[src/rtl/xor_bank_writer_uram.sv]
// Single-bank writer for an XOR-coded URAM array: reads the other banks at the
// write address and stores wr_data XOR'd with them, so the XOR of all lanes decodes to wr_data.
module xor_bank_writer_uram #(
   parameter int NUM_XOR    = 16,
   parameter int DATA_WIDTH = 64,
   parameter int ADDR_WIDTH = 12,
   parameter int BANK_ID    = 0,
   parameter int RD_LATENCY = 2
) (
   input  logic                          clk,
   input  logic                          rst,
   input  logic                          wr_valid,
   output logic                          wr_ready,
   input  logic [ADDR_WIDTH-1:0]         wr_addr,
   input  logic [DATA_WIDTH-1:0]         wr_data,
   output logic                          rd_en,
   output logic [ADDR_WIDTH-1:0]         rd_addr,
   input  logic [NUM_XOR*DATA_WIDTH-1:0] rd_data,
   output logic                          bank_we,
   output logic [ADDR_WIDTH-1:0]         bank_addr,
   output logic [DATA_WIDTH-1:0]         bank_wdata
);

   localparam int CNT_W = (RD_LATENCY > 1) ? $clog2(RD_LATENCY) : 1;
   localparam logic [CNT_W-1:0] CNT_LAST = CNT_W'(RD_LATENCY - 1);

   typedef enum logic [1:0] {IDLE, READ, WAIT, WRITE} state_t;

   state_t                  state_q, state_d;
   logic [CNT_W-1:0]        cnt_q, cnt_d;
   logic                    ready_q, ready_d;
   logic [ADDR_WIDTH-1:0]   addr_q, addr_d;
   logic [DATA_WIDTH-1:0]   data_q, data_d;
   logic [ADDR_WIDTH-1:0]   baddr_q, baddr_d;
   logic [DATA_WIDTH-1:0]   bdata_q, bdata_d;
   logic [DATA_WIDTH-1:0]   xor_other;
   logic                    own_lane_unused;

   // Our own lane holds the value being replaced, so it never enters the code word.
   always_comb begin
      xor_other = '0;
      for (int unsigned i = 0; i < NUM_XOR; i++) begin
         if (i != unsigned'(BANK_ID))
            xor_other = xor_other ^ rd_data[DATA_WIDTH*i +: DATA_WIDTH];
      end
      own_lane_unused = ^rd_data[DATA_WIDTH*BANK_ID +: DATA_WIDTH];
   end

   always_comb begin
      state_d = state_q;
      cnt_d   = cnt_q;
      addr_d  = addr_q;
      data_d  = data_q;
      baddr_d = baddr_q;
      bdata_d = bdata_q;
      rd_en   = 1'b0;
      bank_we = 1'b0;
      unique case (state_q)
         IDLE: begin
            if (wr_valid && ready_q) begin
               addr_d  = wr_addr;
               data_d  = wr_data;
               state_d = READ;
            end
         end
         READ: begin
            rd_en   = 1'b1;
            cnt_d   = '0;
            state_d = WAIT;
         end
         WAIT: begin
            if (cnt_q == CNT_LAST) begin
               bdata_d = data_q ^ xor_other;
               baddr_d = addr_q;
               cnt_d   = '0;
               state_d = WRITE;
            end else begin
               cnt_d = cnt_q + CNT_W'(1);
            end
         end
         WRITE: begin
            bank_we = 1'b1;
            state_d = IDLE;
         end
         default: state_d = IDLE;
      endcase
      // Registered so that ready stays low while rst is held.
      ready_d = (state_d == IDLE);
   end

   always_ff @(posedge clk or posedge rst) begin
      if (rst) begin
         state_q <= IDLE;
         cnt_q   <= '0;
         ready_q <= 1'b0;
         addr_q  <= '0;
         data_q  <= '0;
         baddr_q <= '0;
         bdata_q <= '0;
      end else begin
         state_q <= state_d;
         cnt_q   <= cnt_d;
         ready_q <= ready_d;
         addr_q  <= addr_d;
         data_q  <= data_d;
         baddr_q <= baddr_d;
         bdata_q <= bdata_d;
      end
   end

   always_comb begin
      wr_ready   = ready_q;
      rd_addr    = addr_q;
      bank_addr  = baddr_q;
      bank_wdata = bdata_q;
   end

endmodule
[config.mk]
export PLATFORM = ihp-sg13g2
export DESIGN_NAME = xor_bank_writer_uram
export DESIGN_NICKNAME = d
export VERILOG_FILES = /design/src/rtl/xor_bank_writer_uram.sv
export SDC_FILE = /design/constraint.sdc
export NUM_CORES = 1
export LEC_CHECK = 0
export BUFFER_PORTS_ARGS = -buffer_cell sg13g2_buf_2
export CAP_MARGIN = 15
export CORE_AREA = 35 35 374 377
export CTS_CLUSTER_DIAMETER = 30
export DETAILED_ROUTE_END_ITERATION = 12
export DIE_AREA = 0 0 409 412
export PLACE_DENSITY = 0.52
export SYNTH_ARGS = -nofsm -noshare
export SYNTH_HDL_FRONTEND = slang
export SYNTH_SLANG_ARGS = --single-unit
[constraint.sdc]
create_clock -name clk -period 5.7 [get_ports clk]
set_clock_uncertainty 0.15 [all_clocks]
set_input_delay 0.57 -clock clk [delete_from_list [all_inputs] [get_ports clk]]
set_output_delay 0.57 -clock clk [all_outputs]
set_load 0.02 [all_outputs]
# [Word level (Yosys, flattened, before mapping)]
# Index checks and enable logic that the tools add are counted.
# W data, S select, Z words.
[classes] n_bitwise=15 eq_ne=3 n_reduce_logical=6 muxes=7 n_addsub=1
[op_table] operator="$xor A64 B64 Y64" count=15
[op_table] operator="$pmux W2 S4" count=1
[op_table] operator="$eq A2 B2 Y1 const B" count=2
[op_table] operator="$logic_not A2 Y1" count=2
[op_table] operator="$mux W2" count=2
[op_table] operator="$reduce_and A2 Y1" count=2
[op_table] operator="$mux W1" count=3
[op_table] operator="$eq A2 B1 Y1 const B" count=1
[op_table] operator="$pmux W1 S2" count=1
[op_table] operator="$reduce_bool A2 Y1" count=1
[op_table] operator="$add A1 B1 Y1 const B" count=1
[op_table] operator="$logic_and A1 B1 Y1" count=1
[word_totals] input_bits=1103 reg_bits=156 out_inout_bits=91 elab_cells=39

# [Longest topological paths before layout]
[depth] depth_word=15 depth_mapped=7 depth_no_buf=5

# [Worst setup path after synthesis]
# No wires, ideal clock.
[synth_timing] kind="input -> register" start="input port rd_data[167]" end="register bdata_q[39], in the netlist bank_wdata[39]" cell_stages=5 setup_ns=0.127 required_ns=5.423 arrival_time_ns=1.050 n_path_buf=0 setup_slack_ns=4.372 cell_sequence="xor2_1 > xnor2_1 > xnor2_1 > xnor2_1 > o21ai_1"
[synth_between] elab_chain_cells=15
[synth_rtl] item="start: declaration" line="18" rtl="input logic [NUM_XOR*DATA_WIDTH-1:0] rd_data,"
[synth_rtl] item="$xor A64 B64 Y64 (14 in series)" line="44" rtl="xor_other = xor_other ^ rd_data[DATA_WIDTH*i +: DATA_WIDTH];"
[synth_rtl] item="$xor A64 B64 Y64" line="73" rtl="bdata_d = data_q ^ xor_other;"
[synth_rtl] item="end signal: assignment" line="107" rtl="bdata_q <= bdata_d;"
[synth_rtl] item="end: declaration" line="35" rtl="logic [DATA_WIDTH-1:0] bdata_q, bdata_d;"
# Every way passes these cells.
# A chain may end at the register's enable or synchronous reset.

# [Worst setup path after layout]
[layout_timing] start="register state_q[1]" end="register data_q[31]"
[layout_between] elab_chain_cells=2
[layout_rtl] item="start: declaration" line="29" rtl="state_t state_q, state_d;"
[layout_rtl] item="start signal: assignment" line="101" rtl="state_q <= state_d;"
[layout_rtl] item="$logic_not A2 Y1" line="58" rtl="unique case (state_q)"
[layout_rtl] item="$reduce_and A2 Y1 (no source line)"
[layout_rtl] item="end signal: assignment" line="105" rtl="data_q <= data_d;"
[layout_rtl] item="end: declaration" line="33" rtl="logic [DATA_WIDTH-1:0] data_q, data_d;"
# Every way passes these cells.

==> report_table.html <==
<table>
<tr><th>Metric</th><th>Value</th></tr>
<tr><th colspan="2">Timing</th></tr>
<tr><td>Highest Clock Rate</td><td>471 MHz</td></tr>
<tr><td>Number of setup violations in the final report</td><td>0</td></tr>
<tr><td>Worst Max-Slew Pin Slew</td><td>0.473 ns</td></tr>
<tr><td>Final critical path time including I/O delays and setup</td><td>between 2 and 2.5 ns</td></tr>
<tr><td>Max transition margin</td><td>about four fifths</td></tr>
<tr><td>Portion of the clock cycle consumed by the worst path in the final layout</td><td>a little under two fifths</td></tr>
<tr><td>Pins over their fanout limit</td><td>1</td></tr>
<tr><td>Setup slack of the critical path after layout</td><td>roughly 3.6 ns</td></tr>
<tr><td>Unrepaired setup endpoints after global routing</td><td>no</td></tr>
<tr><td>Final hold viol count</td><td>0</td></tr>
<tr><td>Setup TNS Final</td><td>0 ns</td></tr>
<tr><td>Final Max Slew Viols</td><td>0</td></tr>
<tr><th colspan="2">Route</th></tr>
<tr><td>Initial DRC Count</td><td>463</td></tr>
<tr><td>Antenna Nets Post-Route</td><td>0</td></tr>
<tr><td>Post-Route WL</td><td>120000 µm</td></tr>
<tr><td>Final routed DRC violation total</td><td>0</td></tr>
<tr><td>First drt pass iteration count</td><td>4</td></tr>
<tr><td>Average wire per standard cell</td><td>46.2 µm</td></tr>
<tr><td>Number of vias per cell after detailed routing</td><td>4.93</td></tr>
<tr><td>Total number of vias</td><td>12800</td></tr>
<tr><th colspan="2">Place</th></tr>
<tr><td>Final weighted congestion in routability-driven placement</td><td>0.655</td></tr>
<tr><td>Worst slack at placement</td><td>between 3 and 4 ns</td></tr>
<tr><td>Count of input and output buffers</td><td>1129</td></tr>
<tr><td>Placed wire-length estimate after detailed placement</td><td>112000 µm</td></tr>
<tr><th colspan="2">Clock network</th></tr>
<tr><td>Root Buffer Master</td><td>sg13g2_buf_16</td></tr>
<tr><td>Inserted Clock Buffers</td><td>49</td></tr>
<tr><td>Postcts setup bufs</td><td>0</td></tr>
<tr><td>Number of clock sinks</td><td>156</td></tr>
<tr><td>Cells resized by post-CTS repair</td><td>0</td></tr>
<tr><td>Clock transition time at the flip-flop clock pins of the worst setup and hold paths</td><td>about 0.020 ns</td></tr>
<tr><td>Clock tree from TritonCTS</td><td>done</td></tr>
<tr><td># hold bufs at CTS</td><td>0</td></tr>
<tr><td>Clock insertion delay at the later pin of the skew report</td><td>0.30 ns</td></tr>
<tr><td>Largest buffer count on any clock path</td><td>3</td></tr>
<tr><td>Number of H-tree branching levels</td><td>5</td></tr>
<tr><th colspan="2">Setup path</th></tr>
<tr><td>CP startpoint kind</td><td>register</td></tr>
<tr><td>Highest net fanout along the worst path</td><td>8</td></tr>
<tr><td>Startpoint-to-endpoint class of the critical path</td><td>register to register</td></tr>
<tr><td>Setup crit end kind</td><td>register</td></tr>
<tr><td>Arrival time of data at the critical path endpoint</td><td>~2.2 ns</td></tr>
<tr><td>Critical path data required time</td><td>approximately 5.7 ns</td></tr>
<tr><th colspan="2">Layout</th></tr>
<tr><td>Commonest non-fill, non-tap cells in the layout</td><td>sg13g2_buf_2, sg13g2_xnor2_1, sg13g2_dfrbpq_1</td></tr>
<tr><td>Commonest non-fill, non-tap cell in the layout</td><td>sg13g2_buf_2</td></tr>
<tr><td>Diode count</td><td>0</td></tr>
<tr><td>Share of post-route cells with drive strength above 1</td><td>45.6%</td></tr>
<tr><td>Layout area overhead</td><td>50.4%</td></tr>
<tr><td>Net count reported at finish</td><td>~3700</td></tr>
<tr><td>Fraction of the core area covered by cells at the end of the flow</td><td>32.7%</td></tr>
<tr><th colspan="2">Synthesis</th></tr>
<tr><td>Area fraction of the dominant cell type after synthesis</td><td>roughly 50%</td></tr>
<tr><td>Post-Syn Nets</td><td>about 2500</td></tr>
<tr><td>Flops &amp; latches, synth</td><td>156</td></tr>
<tr><td>Mean area per synthesized cell</td><td>18.1 µm²</td></tr>
<tr><td>Number of instances in the synthesized netlist</td><td>1372</td></tr>
<tr><td>Cell accounting for the most synthesized area</td><td>sg13g2_xnor2_1</td></tr>
<tr><td>Top area cells in the synthesized netlist</td><td>sg13g2_xnor2_1, sg13g2_dfrbpq_1, sg13g2_xor2_1</td></tr>
<tr><td>Sequential share of the synthesized area</td><td>30.8%</td></tr>
<tr><td>Combined area of all synthesized cells</td><td>roughly 0.025 mm²</td></tr>
<tr><td>Total of warnings raised by yosys</td><td>1</td></tr>
<tr><td>Number of library cell types mapped by synthesis</td><td>17</td></tr>
<tr><th colspan="2">Power and ir drop</th></tr>
<tr><td>Leakage Power</td><td>5060 nW</td></tr>
<tr><td>Power per unit of standard cell area</td><td>around 180 mW/mm²</td></tr>
<tr><td>Peak supply drop</td><td>0.00468 V</td></tr>
<tr><th colspan="2">Floorplan</th></tr>
<tr><td>Die extent in x</td><td>roughly 400 µm</td></tr>
<tr><td>Ports placed on the boundary</td><td>1194</td></tr>
<tr><td>Die height</td><td>412 µm</td></tr>
<tr><td>Die Outline Area</td><td>0.169 mm²</td></tr>
<tr><td>Number of tap cells added at floorplan</td><td>0</td></tr>
<tr><td>Initial Utilization</td><td>21.7%</td></tr>
<tr><td>Rows</td><td>between 80 and 90</td></tr>
<tr><td>Standard cell core area</td><td>0.114 mm²</td></tr>
<tr><th colspan="2">Outcome</th></tr>
<tr><td>Result of the run</td><td>complete, but fails checks</td></tr>
<tr><td>Violated checks</td><td>max-fanout violations</td></tr>
<tr><th colspan="2">Global routing</th></tr>
<tr><td>First-pass GRT wire length</td><td>148000 µm</td></tr>
<tr><td>Maximum number of pins on one net before global-route repair</td><td>17</td></tr>
<tr><td>Total global routing track utilization</td><td>8.85%</td></tr>
<tr><td>Via count of the first global-routing pass</td><td>between 10000 and 15000</td></tr>
<tr><td>Residual overflow from global routing</td><td>0</td></tr>
<tr><td>Antenna violations before repair</td><td>2</td></tr>
<tr><th colspan="2">Min path</th></tr>
<tr><td>Type of the tightest min-delay check</td><td>register to register</td></tr>
<tr><th colspan="2">Run</th></tr>
<tr><td>Number of maximum-capacitance violations</td><td>0</td></tr>
</table>
metal layers:
metal	up-vias	track usage, %	routed length [µm]
Metal2	5795	21.0	63400
Metal1	6851	-	-
Metal5	-	0	36
Metal3	104	14.9	54600
Metal4	4	0	1570
final timing paths:
check / start / to / slack, ns / cells after the start
setup / recovery: state_q[1] / data_q[31] / 3.58 / 7
hold / removal: bank_wdata[36] / bank_wdata[36] / 0.13 / 2
setup reg to reg: state_q[1] / data_q[31] / 3.58 / 7
hold reg to reg: bank_wdata[36] / bank_wdata[36] / 0.13 / 2
max in group asynchronous: rst / data_q[48] / 3.76 / 7
min in group asynchronous: rst / bank_wdata[6] / 0.64 / 3
kinds of logic (layout without fill, tap and decap cells):
kind of cell | count (synthesis) | after routing | synth area share, %
buf+inv | 28 | 1242 | 1.78
mux | 88 | 88 | 6.44
compound gates | 65 | 65 | 2.38
flops | 156 | 156 | 30.8
simple gates | 74 | 74 | 2.26
xor+xnor | 961 | 961 | 56.3
per-stage QoR:
step	power [mW]	cells	hold WS, ns	cell area [µm²]
after detailed placement	5.16	2533	0.126	35000
after global placement	5.15	2533	0.121	35000
after CTS	6.89	2586	0.131	37300
after floorplan	4.23	1372	0.148	24800
after global routing	7.19	2586	0.141	37300
final	6.81	2586	0.127	37300
synthesized netlist by cell type (all sizes together):
library cell	number
nand3b	1
and2	1
nand3	2
nand2b	2
xnor2	832
xor2	129
buf	27
dfrbpq	156
o21ai	65
nand2	65
nor2b	2
inv	1
nor2	1
mux2	88
power by group:
part | internal, mW | switching [mW]
sequential | 2.26 | 0.237
combinational | 1.35 | 1.26
clock | 1.25 | 0.458
state kept, by name, indices dropped and copies added (netlist names):
signal	count
wr_ready	1
state_q	2
data_q	64
bank_addr	12
rd_addr	12
bank_wdata	64
cnt_q	1
worst max-delay path, cell delays in order (launching register included):
cell and delay, ns:
sg13g2_dfrbpq_1 0.23, sg13g2_nor2_2 0.08, sg13g2_nand3_1 0.40, sg13g2_buf_1 0.28, sg13g2_buf_1 0.23, sg13g2_buf_1 0.22
sg13g2_buf_1 0.24, sg13g2_mux2_1 0.18
final cells by class:
class / count / area [µm²]
Clock inverter: 4 / 21.8
Clock buffer: 49 / 2220
Multi-Input combinational cell: 1188 / 16700
Fill cell: 7585 / 76700
Sequential cell: 156 / 7640
Inverter: 1 / 5.44
Timing Repair Buffer: 1188 / 10700
(Power assumes the default switching activity.)
